<file path="config.mk">
export PLATFORM = asap7
export DESIGN_NAME = i2c_eeprom_responder
export DESIGN_NICKNAME = d
export VERILOG_FILES = /design/src/rtl/i2c_eeprom_responder_pkg.sv /design/src/rtl/i2c_eeprom_responder_bus_sync.sv /design/src/rtl/i2c_eeprom_responder.sv
export SDC_FILE = /design/constraint.sdc
export NUM_CORES = 1
export LEC_CHECK = 0
export ABC_AREA = 1
export BUFFER_PORTS_ARGS = -buffer_cell BUFx3_ASAP7_75t_R
export CAP_MARGIN = 0
export CORE_ASPECT_RATIO = 0.75
export CORE_MARGIN = 1
export CORE_UTILIZATION = 45
export CORNER = BC
export DETAILED_ROUTE_END_ITERATION = 6
export PLACE_DENSITY = 0.69
export SLEW_MARGIN = 40
export SYNTH_ARGS = -nofsm -noshare
export SYNTH_HDL_FRONTEND = slang
export SYNTH_SLANG_ARGS = --single-unit
export TNS_END_PERCENT = 20
</file>
<file path="constraint.sdc">
# times in ps, capacitances in fF
create_clock -name CLK -period 655 [get_ports CLK]
set_input_delay 32.75 -clock CLK [delete_from_list [all_inputs] [get_ports CLK]]
set_output_delay 32.75 -clock CLK [all_outputs]
set_load 0.5 [all_outputs]
</file>
<file path="src/rtl/i2c_eeprom_responder_pkg.sv">
`default_nettype none
// ============================================================================
//  Module      : i2c_eeprom_responder_pkg
//  Description : Shared I2C definitions: responder state encoding, default
//                device address, control-byte constants, pointer helper.
//  Revision    : 1.0  initial release
// ============================================================================
package i2c_eeprom_responder_pkg;

  typedef enum logic [3:0] {
    ST_IDLE      = 4'd0,
    ST_DEV_ADDR  = 4'd1,
    ST_DEV_ACK   = 4'd2,
    ST_WORD_ADDR = 4'd3,
    ST_WORD_ACK  = 4'd4,
    ST_WR_DATA   = 4'd5,
    ST_WR_ACK    = 4'd6,
    ST_RD_DATA   = 4'd7,
    ST_RD_ACK    = 4'd8,
    ST_IGNORE    = 4'd9
  } state_t;

  localparam logic [6:0] C_DEV_ADDR_DEFAULT = 7'h50;
  localparam logic [7:0] C_CTRL_WR          = {C_DEV_ADDR_DEFAULT, 1'b0};
  localparam logic [7:0] C_CTRL_RD          = {C_DEV_ADDR_DEFAULT, 1'b1};

  // Word pointer advance with wrap at the last implemented location
  function automatic logic [3:0] ptr_next(input logic [3:0] ptr, input logic [3:0] last);
    return (ptr == last) ? 4'd0 : ptr + 4'd1;
  endfunction

endpackage
`default_nettype wire

</file>
<file path="src/rtl/i2c_eeprom_responder_bus_sync.sv">
`default_nettype none
// ============================================================================
//  Module      : i2c_bus_sync
//  Description : Two-flop synchronisers for SCL/SDA plus history flops;
//                produces SCL edge strobes and START/STOP detection.
//  Revision    : 1.0  initial release
// ============================================================================
module i2c_bus_sync (
  input  logic CLK,
  input  logic RESET,
  input  logic scl_i,
  input  logic sda_i,
  output logic sda_o,
  output logic scl_rise_o,
  output logic scl_fall_o,
  output logic start_det_o,
  output logic stop_det_o
);

  logic scl_meta_q, scl_sync_q, scl_prev_q;
  logic sda_meta_q, sda_sync_q, sda_prev_q;

  // Synchronise both bus lines and keep one cycle of history; idle bus is high
  always_ff @(posedge CLK or posedge RESET) begin
    if (RESET) begin
      scl_meta_q <= 1'b1;
      scl_sync_q <= 1'b1;
      scl_prev_q <= 1'b1;
      sda_meta_q <= 1'b1;
      sda_sync_q <= 1'b1;
      sda_prev_q <= 1'b1;
    end else begin
      scl_meta_q <= scl_i;
      scl_sync_q <= scl_meta_q;
      scl_prev_q <= scl_sync_q;
      sda_meta_q <= sda_i;
      sda_sync_q <= sda_meta_q;
      sda_prev_q <= sda_sync_q;
    end
  end

  assign sda_o       = sda_sync_q;
  assign scl_rise_o  =  scl_sync_q & ~scl_prev_q;
  assign scl_fall_o  = ~scl_sync_q &  scl_prev_q;
  // SCL must be high on both samples so an SCL edge is never mistaken for START/STOP
  assign start_det_o = scl_sync_q & scl_prev_q &  sda_prev_q & ~sda_sync_q;
  assign stop_det_o  = scl_sync_q & scl_prev_q & ~sda_prev_q &  sda_sync_q;

endmodule
`default_nettype wire

</file>
<file path="src/rtl/i2c_eeprom_responder.sv">
`default_nettype none
// ============================================================================
//  Module      : i2c_eeprom_responder
//  Description : I2C slave emulating a small byte-addressed EEPROM with
//                auto-incrementing word pointer and a debug read port.
//  Revision    : 1.0  initial release
// ============================================================================
module i2c_eeprom_responder
  import i2c_eeprom_responder_pkg::*;
#(
  parameter logic [6:0] DEV_ADDR  = C_DEV_ADDR_DEFAULT,
  parameter int         MEM_DEPTH = 16
) (
  input  logic       CLK,
  input  logic       RESET,
  input  logic       SCL_IN,
  input  logic       SDA_IN,
  output logic       SDA_OE,
  input  logic [3:0] DBG_ADDR,
  output logic [7:0] DBG_DATA,
  output logic       WR_STROBE,
  output logic       BUSY
);

  localparam logic [3:0] C_PTR_LAST = 4'(MEM_DEPTH - 1);

  logic sda_s, scl_rise, scl_fall, start_det, stop_det;

  i2c_bus_sync u_sync (
    .CLK         (CLK),
    .RESET       (RESET),
    .scl_i       (SCL_IN),
    .sda_i       (SDA_IN),
    .sda_o       (sda_s),
    .scl_rise_o  (scl_rise),
    .scl_fall_o  (scl_fall),
    .start_det_o (start_det),
    .stop_det_o  (stop_det)
  );

  state_t     state_q;
  logic [3:0] bitcnt_q;
  logic [3:0] ptr_q;
  logic [7:0] shreg_q;
  logic       rw_q;
  logic       sda_oe_q;
  logic       busy_q;
  logic       wr_strobe_q;
  logic [3:0] wr_addr_q;
  logic [7:0] wr_data_q;
  logic [7:0] mem_q [MEM_DEPTH];

  logic [7:0] rx_byte;
  logic [3:0] ptr_inc;
  logic       byte_done;

  assign rx_byte   = {shreg_q[6:0], sda_s};
  assign ptr_inc   = ptr_next(ptr_q, C_PTR_LAST);
  assign byte_done = (bitcnt_q == 4'd7);

  // Protocol FSM; memory commit lags WR_STROBE by one cycle so DBG_DATA shows the old byte during the pulse
  always_ff @(posedge CLK or posedge RESET) begin
    if (RESET) begin
      state_q     <= ST_IDLE;
      bitcnt_q    <= 4'd0;
      ptr_q       <= 4'd0;
      shreg_q     <= 8'h00;
      rw_q        <= 1'b0;
      sda_oe_q    <= 1'b0;
      busy_q      <= 1'b0;
      wr_strobe_q <= 1'b0;
      wr_addr_q   <= 4'd0;
      wr_data_q   <= 8'h00;
      for (int i = 0; i < MEM_DEPTH; i++) mem_q[i] <= 8'h00;
    end else begin
      wr_strobe_q <= 1'b0;
      if (wr_strobe_q) mem_q[wr_addr_q] <= wr_data_q;

      if (stop_det) begin
        state_q  <= ST_IDLE;
        bitcnt_q <= 4'd0;
        sda_oe_q <= 1'b0;
        busy_q   <= 1'b0;
      end else if (start_det) begin
        state_q  <= ST_DEV_ADDR;
        bitcnt_q <= 4'd0;
        sda_oe_q <= 1'b0;
      end else begin
        unique case (state_q)
          ST_IDLE, ST_IGNORE: begin
          end
          ST_DEV_ADDR: if (scl_rise) begin
            shreg_q  <= rx_byte;
            bitcnt_q <= bitcnt_q + 4'd1;
            if (byte_done) begin
              bitcnt_q <= 4'd0;
              if (rx_byte[7:1] == DEV_ADDR) begin
                state_q <= ST_DEV_ACK;
                rw_q    <= rx_byte[0];
                busy_q  <= 1'b1;
              end else begin
                state_q <= ST_IGNORE;
              end
            end
          end
          ST_WORD_ADDR: if (scl_rise) begin
            shreg_q  <= rx_byte;
            bitcnt_q <= bitcnt_q + 4'd1;
            if (byte_done) begin
              bitcnt_q <= 4'd0;
              ptr_q    <= rx_byte[3:0];
              state_q  <= ST_WORD_ACK;
            end
          end
          ST_WR_DATA: if (scl_rise) begin
            shreg_q  <= rx_byte;
            bitcnt_q <= bitcnt_q + 4'd1;
            if (byte_done) begin
              bitcnt_q    <= 4'd0;
              wr_strobe_q <= 1'b1;
              wr_addr_q   <= ptr_q;
              wr_data_q   <= rx_byte;
              ptr_q       <= ptr_inc;
              state_q     <= ST_WR_ACK;
            end
          end
          // First SCL fall asserts the ACK, the second (end of 9th pulse) releases it
          ST_DEV_ACK, ST_WORD_ACK, ST_WR_ACK: if (scl_fall) begin
            if (!sda_oe_q) begin
              sda_oe_q <= 1'b1;
            end else if (state_q == ST_DEV_ACK && rw_q) begin
              state_q  <= ST_RD_DATA;
              shreg_q  <= mem_q[ptr_q];
              sda_oe_q <= ~mem_q[ptr_q][7];
            end else begin
              sda_oe_q <= 1'b0;
              state_q  <= (state_q == ST_DEV_ACK) ? ST_WORD_ADDR : ST_WR_DATA;
            end
          end
          ST_RD_DATA: begin
            if (scl_rise) bitcnt_q <= bitcnt_q + 4'd1;
            if (scl_fall) begin
              if (bitcnt_q == 4'd8) begin
                sda_oe_q <= 1'b0;
                bitcnt_q <= 4'd0;
                state_q  <= ST_RD_ACK;
              end else begin
                shreg_q  <= {shreg_q[6:0], 1'b0};
                sda_oe_q <= ~shreg_q[6];
              end
            end
          end
          // bitcnt_q==1 marks "master ACKed, next byte loaded, drive on the coming fall"
          ST_RD_ACK: begin
            if (scl_rise) begin
              if (sda_s) begin
                state_q <= ST_IGNORE;
              end else begin
                ptr_q    <= ptr_inc;
                shreg_q  <= mem_q[ptr_inc];
                bitcnt_q <= 4'd1;
              end
            end else if (scl_fall && bitcnt_q == 4'd1) begin
              bitcnt_q <= 4'd0;
              sda_oe_q <= ~shreg_q[7];
              state_q  <= ST_RD_DATA;
            end
          end
          default: state_q <= ST_IDLE;
        endcase
      end
    end
  end

  assign SDA_OE    = sda_oe_q;
  assign WR_STROBE = wr_strobe_q;
  assign BUSY      = busy_q;
  assign DBG_DATA  = mem_q[DBG_ADDR];

endmodule
`default_nettype wire
</file>
==> results of run 1 <==
## cell type report
class	instances	area, sq um	area share [%]
Tie cell	170	7.44	3.71
Clock buffer	28	7.44	3.71
Multi-Input combinational cell	1063	106	53.1
Timing Repair Buffer	41	4.05	2.02
Inverter	147	6.69	3.34
Clock inverter	2	0.190	0.0946
Tap cell	128	3.73	1.86
Sequential cell	170	64.4	32.2
## kinds of logic after synthesis
logic type / synth area share (%)
DFF: 34.8
and+or+nand+nor: 20.9
buffers and inverters: 7.81
other: 0.0236
xor gates and xnor gates: 0.346
AOI/OAI and AO/OA: 36.1
## through the flow
step	setup WS [ps]	utilization (%)	cells
2_1_floorplan	176	-	1653
3_3_place_gp	265	47.4	1709
3_5_place_dp	259	47.4	1709
4_1_cts	257	49.4	1747
5_1_grt	244	49.6	1749
6_report	251	49.6	1749
## synthesized netlist by cell type (all sizes together), types with 4 or more instances
cell       number  area (sq um)
AND2           29          2.54
AND3           29          2.54
AO21          265          23.2
AO22            7         0.919
AOI21         106          12.4
AOI211          9          1.57
AOI22          47          6.85
BUF           103          7.84
DFFASRHQN     170          64.4
INV           147          6.63
NAND2         191          16.8
NAND3          11          1.76
NOR2          158          14.1
OA21          107          10.9
OAI21          79          9.21
OAI22           5         0.729
XOR2            4         0.642
## repair_timing
item,4_1_cts,5_1_grt
endpoints found under the hold margin,30,0
hold buffers,8,0
gates resized for setup,0,0
## power by group
part	total [mW]	switching [mW]	internal [mW]
Combinational	0.793	0.512	0.281
Clock	0.495	0.171	0.324
Sequential	0.298	0.0380	0.260
Total	1.59	0.721	0.864
## worst min path at each step
| stage | slack, ps | from | endpoint | depth (start not counted) |
|---|---|---|---|---|
| finish | 5 | SDA_IN | u_sync.sda_meta_q | 4 |
| global route | 4 | SDA_IN | u_sync.sda_meta_q | 4 |
| CTS | 3 | SDA_IN | u_sync.sda_meta_q | 4 |
| detailed placement | 31 | u_sync.scl_meta_q | u_sync.scl_sync_q | 1 |
| global placement | 31 | u_sync.scl_meta_q | u_sync.scl_sync_q | 1 |
| floorplan | 23 | SCL_IN | u_sync.scl_meta_q | 0 |
## flip-flops by register name (all words and copies together), names as in the netlist
| name | count |
|---|---|
| u_sync.sda_prev_q | 1 |
| u_sync.sda_o | 1 |
| mem_q | 128 |
| u_sync.scl_meta_q | 1 |
| WR_STROBE | 1 |
| wr_data_q | 8 |
| ptr_q | 4 |
| SDA_OE | 1 |
| u_sync.scl_sync_q | 1 |
| bitcnt_q | 4 |
| BUSY | 1 |
| shreg_q | 8 |
| u_sync.sda_meta_q | 1 |
| wr_addr_q | 4 |
| rw_q | 1 |
| u_sync.scl_prev_q | 1 |
| state_q | 4 |
## layer usage
metal,up-vias,part of all wire [%]
M3,1155,47
M7,-,0
M4,82,13
M2,8211,39
M1,5054,-
M6,0,0.10
M5,4,1.4
## tightest hold or removal path, delay by kind of cell
| family | cells | cell delay [ps] |
|---|---|---|
| buffers and inverters | 4 | 45 |
==> results.py, run 1 <==
metrics = {
    "run_status": {
        "outcome": "completed",
    },
    "grt": {
        "grt_usage_pct": 12.1,
        "grt_pass1_vias": 12200,
        "grt.overflow.total": 0,
        "grt_pass1_wl_mm": 7.40,
        "use_m4_pct": 3.35,
        "grt_use_m3_pct": 23.0,
        "grt_max_degree": 94,
        "busiest_layer": "M2",
        "use_m2_pct": 31.3,
    },
    "setup_path": {
        "r2r_end": "shreg_q[2]",
        "crit_buf_inv": 2,
        "cp_cell_sequence": "NOR2x2 > BUFx3 > XOR2x2 > INVx4 > AOI21x1 > OAI21x1 > AOI21x1 > NOR2x1 > AOI21x1",
        "rr_startpoint": "ptr_q[0]",
        "cpPeakStageDelay_ps": 108,
        "slowest_stage": "DFFASRHQNx1",
        "critical_path.most_common_cell": "AOI21x1",
        "cp_data_required_time_ps": 699,
        "crit_type": "reg -> reg",
        "critPathLaunch": "ptr_q[0]",
        "cp-start-kind": "flip-flop",
        "cp_max_fo": 21,
        "crit_arrival_ps": 448,
        "endpoint": "shreg_q[2]",
        "path_depth": 9,
        "end_kind": "flip-flop",
        "crit_family": "flip-flops",
        "ff2ff_path_depth": 9,
        "timing.reg2reg.setup_slack_ps": 251,
    },
    "clocking": {
        "clock_path_buffers": 2,
        "cts_made_buffers": 17,
        "cts_setup_buffers": 0,
        "clk_pin_slew_ps": 10,
        "cts_tree": "done",
        "clk_latency_ps": 64,
        "cts_htree_levels": 4,
        "root_buffer": "BUFx8",
        "cts_sinks": 170,
    },
    "floorplan": {
        "core.rowCount": 64,
        "dieArea_sq_um": 498,
        "die_y_um": 19.6,
        "dieWidth_um": 25.4,
        "start_util_pct": 45.9,
        "core-area_sq_um": 404,
        "ios": 19,
    },
    "synthesis": {
        "synth_cell_types": 36,
        "ys_seq_area_share_pct": 34.8,
        "avgSynthCellArea_sq_um": 0.125,
        "syn_area_sq_um": 185,
        "synthCells": 1484,
        "ys_ff_latch": 170,
        "synthArstFlopShare_pct": 100,
        "synthFlopType": "DFFASRHQNx1",
        "ys_warn_count": 1,
    },
    "final_layout": {
        "layout_commonest_cell": "AO21x1",
        "drive_above_1_share_pct": 14.6,
        "fill_cells": 2119,
        "syn_to_final_growth_pct": 8.10,
        "final_cell_mix": "AO21x1 (265), NAND2x1 (189), DFFASRHQNx1 (170), TIEHIx1 (170), NOR2x1 (153)",
        "final_nets": 1618,
        "diodes": 0,
        "post-route-cell-area_sq_um": 200,
    },
    "timing": {
        "tightestPinTransition_ps": 178,
        "slew_viol_final": 0,
        "hold_viol": 0,
        "rsz0062_at_grt": "no",
        "fin_tns_setup_ps": 0,
        "min_period_ps": 404,
        "fmax_ghz": 2.48,
        "slew_headroom_pct": 44.5,
        "finalClockSkew_ps": 6.65,
        "holdWs_ps": 4.90,
        "fin_crit_sh_pct": 61.7,
        "setup_violations": 0,
    },
    "power": {
        "p_leak_nw": 105,
        "total_power_mw": 1.59,
        "vdd_drop_max_uv": 3420,
        "p_per_area_mw_per_mm2": 7910,
    },
    "routing": {
        "dr.pass1.iters": 4,
        "routedWlPerCell_um": 2.86,
        "dr_wl_m4_um": 661,
        "wl_m2_mm": 1.93,
        "num_vias": 14500,
        "drtIter0Drc": 294,
        "route.antenna.remaining_nets": 0,
        "drt_wl_total_mm": 5.00,
        "m3WireLength_mm": 2.33,
        "vias_per_cell": 8.29,
        "drc_errors": 0,
    },
    "min_path": {
        "hold_path.class": "in -> reg",
    },
    "placed_design": {
        "place_area_sq_um": 192,
        "gp_congestion": 0.606,
        "port_buffers": 18,
        "dp_hpwl_mm": 3.34,
    },
    "flow_run": {
        "maxCapViolCount": 0,
    },
}
(Power assumes the default switching activity.)
==> run 2: changes to the inputs <==
==> constraint.sdc (replaced) <==
# times in ps, capacitances in fF
create_clock -name CLK -period 390 [get_ports CLK]
set_input_delay 19.5 -clock CLK [delete_from_list [all_inputs] [get_ports CLK]]
set_output_delay 19.5 -clock CLK [all_outputs]
set_load 0.5 [all_outputs]
==> results.py, run 2 (synthesized netlist as in run 1, its figures left out) <==
metrics = {
    "timing": {
        "finalClockSkew_ps": 5.99,
        "fin_crit_sh_pct": 77.9,
        "min_period_ps": 304,
        "setup_violations": 0,
        "fin_tns_setup_ps": 0,
        "fin_ws_ps": 86.3,
        "holdWs_ps": 2.74,
        "hold_viol": 0,
        "rsz0062_at_grt": "no",
        "fmax_ghz": 3.29,
        "slew_headroom_pct": 46.4,
        "tightestPinTransition_ps": 171,
        "slew_viol_final": 0,
    },
    "routing": {
        "dr_wl_m4_um": 722,
        "m3WireLength_mm": 2.23,
        "vias_per_cell": 8.16,
        "routedWlPerCell_um": 2.80,
        "route.antenna.remaining_nets": 0,
        "drc_errors": 0,
        "drtIter0Drc": 360,
        "num_vias": 14400,
        "drt_wl_total_mm": 4.93,
        "wl_m2_mm": 1.89,
        "dr.pass1.iters": 4,
    },
    "clocking": {
        "clock_path_buffers": 2,
        "cts_tree": "done",
        "cts_sinks": 170,
        "cts_made_buffers": 17,
        "clk_pin_slew_ps": 13,
        "root_buffer": "BUFx8",
        "cts_htree_levels": 4,
        "clk_latency_ps": 62,
        "post_cts_resized": 0,
    },
    "setup_path": {
        "cpPeakStageDelay_ps": 54,
        "cp-start-kind": "flip-flop",
        "crit_buf_inv": 3,
        "end_kind": "flip-flop",
        "critical_path.most_common_cell": "AOI21x1",
        "cp_max_fo": 21,
        "cp_cell_sequence": "BUFx3 > INVx2 > BUFx6f > AOI21x1 > OA21x2 > OAI21x1 > NAND2x1 > AND2x2 > AOI21x1 > AOI21x1",
        "crit_arrival_ps": 349,
        "slowest_stage": "DFFASRHQNx1",
        "cp_data_required_time_ps": 436,
        "crit_family": "buffers and inverters",
        "crit_type": "reg -> reg",
    },
    "final_layout": {
        "utilization_pct": 49.9,
        "reg_top3": "mem_q: 128 flops, shreg_q: 8 flops, wr_data_q: 8 flops",
        "syn_to_final_growth_pct": 8.70,
        "regMostFlops": "mem_q",
        "post-route-cell-area_sq_um": 201,
        "final_cells": 1762,
        "drive_above_1_share_pct": 15.2,
        "largest_reg_flops": 128,
        "final_nets": 1629,
        "final_cell_mix": "AO21x1 (265), NAND2x1 (189), DFFASRHQNx1 (170), TIEHIx1 (170), NOR2x1 (153)",
        "layout_commonest_cell": "AO21x1",
        "diodes": 0,
        "fill_cells": 2131,
    },
    "placed_design": {
        "dp_hpwl_mm": 3.29,
        "place_area_sq_um": 192,
        "port_buffers": 18,
        "place_ws_ps": 99.5,
        "dp_cells": 1717,
        "gp_congestion": 0.598,
    },
    "grt": {
        "grt_pass1_wl_mm": 7.33,
        "grt_usage_pct": 12.0,
        "grt_pass1_vias": 12200,
        "grt.overflow.total": 0,
        "grt_max_degree": 69,
    },
    "run_status": {
        "outcome": "completed",
    },
    "min_path": {
        "hold_path.class": "in -> async",
    },
    "floorplan": {
        "dieWidth_um": 25.4,
        "dieArea_sq_um": 498,
        "core-area_sq_um": 404,
        "die_y_um": 19.6,
        "start_util_pct": 45.9,
        "core.rowCount": 64,
        "ios": 19,
    },
    "power": {
        "p_leak_nw": 106,
        "p_per_area_mw_per_mm2": 13000,
        "total_power_mw": 2.62,
        "vdd_drop_max_uv": 5470,
    },
    "flow_run": {
        "maxCapViolCount": 0,
    },
}
==> run 2: cell count changes in the layout (fill, tap and decap cells not counted), sizes merged <==
cell	before	now
BUF	69	75
INV	149	155
CKINVDC	0	1
==> run 2: worst register-to-register path: stages (launching register included) <==
cell,delay (ps)
DFFASRHQNx1,54
BUFx3,31
INVx2,57
BUFx6f,42
AOI21x1,20
OA21x2,19
OAI21x1,8
NAND2x1,20
AND2x2,20
AOI21x1,8
AOI21x1,10
==> run 2: worst paths after layout <==
check / startpoint / end / slack, ps / cells after the start
min: RESET / mem_q[7] / 3 / 6
max: ptr_q[0] / shreg_q[7] / 86 / 10
max reg2reg: ptr_q[0] / shreg_q[7] / 86 / 10
min reg2reg: u_sync.scl_meta_q / u_sync.scl_sync_q / 27 / 1
max in group asynchronous: RESET / mem_q[118] / 305 / 7
min in group CLK: SDA_IN / u_sync.sda_meta_q / 4 / 5
==> run 2: area by class of cell <==
class                           count  area (sq um)  share of cell area (%)
Clock buffer                       23          6.49                    3.22
Clock inverter                      9          1.11                   0.550
Tie cell                          170          7.44                    3.69
Sequential cell                   170          64.4                    32.0
Multi-Input combinational cell   1063           106                    52.8
Timing Repair Buffer               52          5.21                    2.58
Tap cell                          128          3.73                    1.85
Inverter                          147          6.68                    3.31
==> run 2: power by group <==
part | switching [mW] | total [mW] | internal, mW
Sequential | 0.0490 | 0.485 | 0.436
Combinational | 0.872 | 1.33 | 0.463
Clock | 0.309 | 0.802 | 0.493
==> run 2: repair_timing <==
| item | CTS | global route |
|---|---|---|
| hold buffers | 10 | 1 |
| hold endpoints to repair | 48 | 21 |
| setup buffers | 0 | 0 |
==> run 2: layer usage <==
metal / global-route usage, % / vias to the layer above / share of wire, %
M2: 30.7 / 8065 / 38
M3: 22.1 / 1156 / 45
M4: 4.55 / 82 / 15
M7: 0 / - / 0
M1: - / 5078 / -
M5: 1.96 / 4 / 1.6
M6: 0 / 0 / 0.061
==> run 3: changes to the inputs <==
--- a/config.mk
+++ b/config.mk
@@ -13,7 +13,7 @@
 export CORE_UTILIZATION = 45
 export CORNER = BC
 export DETAILED_ROUTE_END_ITERATION = 6
-export PLACE_DENSITY = 0.69
+export PLACE_DENSITY = 0.71
 export SLEW_MARGIN = 40
 export SYNTH_ARGS = -nofsm -noshare
 export SYNTH_HDL_FRONTEND = slang
==> constraint.sdc (replaced) <==
# times in ps, capacitances in fF
create_clock -name CLK -period 274 [get_ports CLK]
set_input_delay 13.7 -clock CLK [delete_from_list [all_inputs] [get_ports CLK]]
set_output_delay 13.7 -clock CLK [all_outputs]
set_load 0.5 [all_outputs]
==> results.py, run 3 (synthesized netlist as in run 1, its figures left out) <==
metrics = {
    "grt": {
        "grt_pass1_wl_mm": 7.44,
        "grt_pass1_vias": 12400,
        "grt.overflow.total": 0,
        "grt_max_degree": 59,
        "grt_usage_pct": 12.3,
    },
    "power": {
        "seq_power_share_pct": 18.2,
        "clockPowerShare_pct": 29.5,
        "vdd_drop_max_uv": 6870,
        "p_leak_nw": 110,
        "p_per_area_mw_per_mm2": 18400,
        "total_power_mw": 3.75,
        "pwr-share-comb_pct": 52.3,
        "switching_share_pct": 46.5,
        "p_sw_mw": 1.74,
        "intPower_mw": 2.01,
    },
    "floorplan": {
        "dieWidth_um": 25.4,
        "core-area_sq_um": 404,
        "start_util_pct": 45.9,
        "ios": 19,
        "dieArea_sq_um": 498,
        "die_y_um": 19.6,
        "core.rowCount": 64,
    },
    "setup_path": {
        "cp_cell_sequence": "INVx3 > NOR2x1 > OA21x2 > NOR2x1 > NAND2x1 > NOR2x2 > NAND2x1 > AND2x2 > AOI21x1",
        "end_kind": "flip-flop",
        "ff2ff_path_depth": 9,
        "rr_startpoint": "u_sync.sda_o",
        "r2r_end": "shreg_q[3]",
        "slowest_stage": "DFFASRHQNx1",
        "cp-start-kind": "flip-flop",
        "crit_arrival_ps": 305,
        "path_depth": 9,
        "crit_type": "reg -> reg",
        "crit_family": "simple AND/OR/NAND/NOR gates",
        "cp_max_fo": 12,
        "crit_buf_inv": 1,
        "cp_data_required_time_ps": 317,
        "timing.reg2reg.setup_slack_ps": 12,
        "critPathLaunch": "u_sync.sda_o",
        "endpoint": "shreg_q[3]",
        "cpPeakStageDelay_ps": 60,
    },
    "routing": {
        "routedWlPerCell_um": 2.80,
        "route.antenna.remaining_nets": 0,
        "drtIter0Drc": 352,
        "drt_wl_total_mm": 5.05,
        "drc_errors": 0,
        "dr.pass1.iters": 4,
        "num_vias": 14700,
        "vias_per_cell": 8.17,
    },
    "final_layout": {
        "layout_commonest_cell": "AO21x1",
        "final_nets": 1667,
        "reg_top3": "mem_q: 128 flops, shreg_q: 8 flops, wr_data_q: 8 flops",
        "drive_above_1_share_pct": 17.1,
        "largest_reg_flops": 128,
        "regMostFlops": "mem_q",
        "utilization_pct": 50.6,
        "syn_to_final_growth_pct": 10.2,
        "final_cell_mix": "AO21x1 (265), NAND2x1 (189), DFFASRHQNx1 (170), TIEHIx1 (170), NOR2x1 (153)",
        "diodes": 0,
        "fill_cells": 2067,
    },
    "timing": {
        "tightestPinTransition_ps": 155,
        "fin_ws_ps": 12.3,
        "rsz0062_at_grt": "no",
        "hold_viol": 0,
        "slew_viol_final": 0,
        "fin_crit_sh_pct": 95.5,
        "finalClockSkew_ps": 7.26,
        "fin_tns_setup_ps": 0,
        "fmax_ghz": 3.82,
        "holdWs_ps": 8.22,
        "min_period_ps": 262,
        "setup_violations": 0,
        "slew_headroom_pct": 51.7,
    },
    "flow_run": {
        "maxCapViolCount": 0,
    },
    "placed_design": {
        "gp_congestion": 0.630,
        "dp_hpwl_mm": 3.51,
        "place_ws_ps": 22.4,
        "port_buffers": 18,
    },
    "clocking": {
        "clk_pin_slew_ps": 12,
        "cts_htree_levels": 4,
        "clk_latency_ps": 64,
        "cts_made_buffers": 17,
        "cts_sinks": 170,
        "post_cts_resized": 0,
        "clock_path_buffers": 2,
        "root_buffer": "BUFx8",
        "cts_tree": "done",
    },
    "min_path": {
        "hold_path.class": "in -> reg",
    },
    "run_status": {
        "outcome": "completed",
    },
}
[run 3: cell types whose count changed in the layout (fill, tap and decap cells not counted), sizes merged]
| cell | delta |
|---|---|
| BUF | +39 |
| CKINVDC | -1 |
[run 3: power groups by stage]
| stage | Sequential, mW | Combinational [mW] | Clock, mW |
|---|---|---|---|
| 2_1_floorplan | 0.667 | 1.71 | 0 |
| 3_3_place_gp | 0.692 | 1.92 | 0 |
| 3_5_place_dp | 0.692 | 1.93 | 0 |
| 4_1_cts | 0.681 | 1.94 | 1.11 |
| 5_1_grt | 0.684 | 2.02 | 1.14 |
| 6_report | 0.681 | 1.96 | 1.11 |
[run 3: routing by layer]
layer | global-route usage [%] | vias up | wire length [um]
M1 | - | 5154 | -
M6 | 0 | 0 | 0
M5 | 2.19 | 0 | 93
M4 | 4.26 | 90 | 777
M3 | 23.0 | 1215 | 2320
M2 | 30.7 | 8248 | 1860
M7 | 0 | - | 0
[run 3: worst reg2reg max path, stage delays in order, from the launching register on]
cell         delay (ps)
DFFASRHQNx1          60
INVx3                18
NOR2x1               14
OA21x2               30
NOR2x1               16
NAND2x1              12
NOR2x2               17
NAND2x1              34
AND2x2               33
AOI21x1               9
[run 3: what timing repair did]
item,in CTS,in global routing
endpoints found under the hold margin,77,0
hold buffers,15,0
setup buffers,0,0
[run 3: through the flow]
stage / cell area (sq um) / instances
global route: 204 / 1800
global placement: 196 / 1753
floorplan: 193 / 1653
detailed placement: 196 / 1753
finish: 204 / 1800
CTS: 204 / 1800
[run 3: worst min-delay path by stage]
stage | depth (start not counted) | start | end | slack, ps
after floorplan | 0 | SCL_IN | u_sync.scl_meta_q | 4
after global placement | 1 | SCL_IN | u_sync.scl_meta_q | 14
after detailed placement | 1 | SCL_IN | u_sync.scl_meta_q | 14
final | 6 | SDA_IN | u_sync.sda_meta_q | 8
after CTS | 6 | SCL_IN | u_sync.scl_meta_q | 5
after global routing | 6 | SCL_IN | u_sync.scl_meta_q | 6
[run 3: cell type report]
class	count	area [sq um]	area share, %
multi-input cells	1063	106	52.1
flip-flops and latches	170	64.4	31.5
repair buffers	90	8.47	4.15
tie cells	170	7.44	3.64
inverters	147	6.68	3.27
clock buffers	24	6.49	3.18
well taps	128	3.73	1.83
clock inverters	8	0.700	0.342
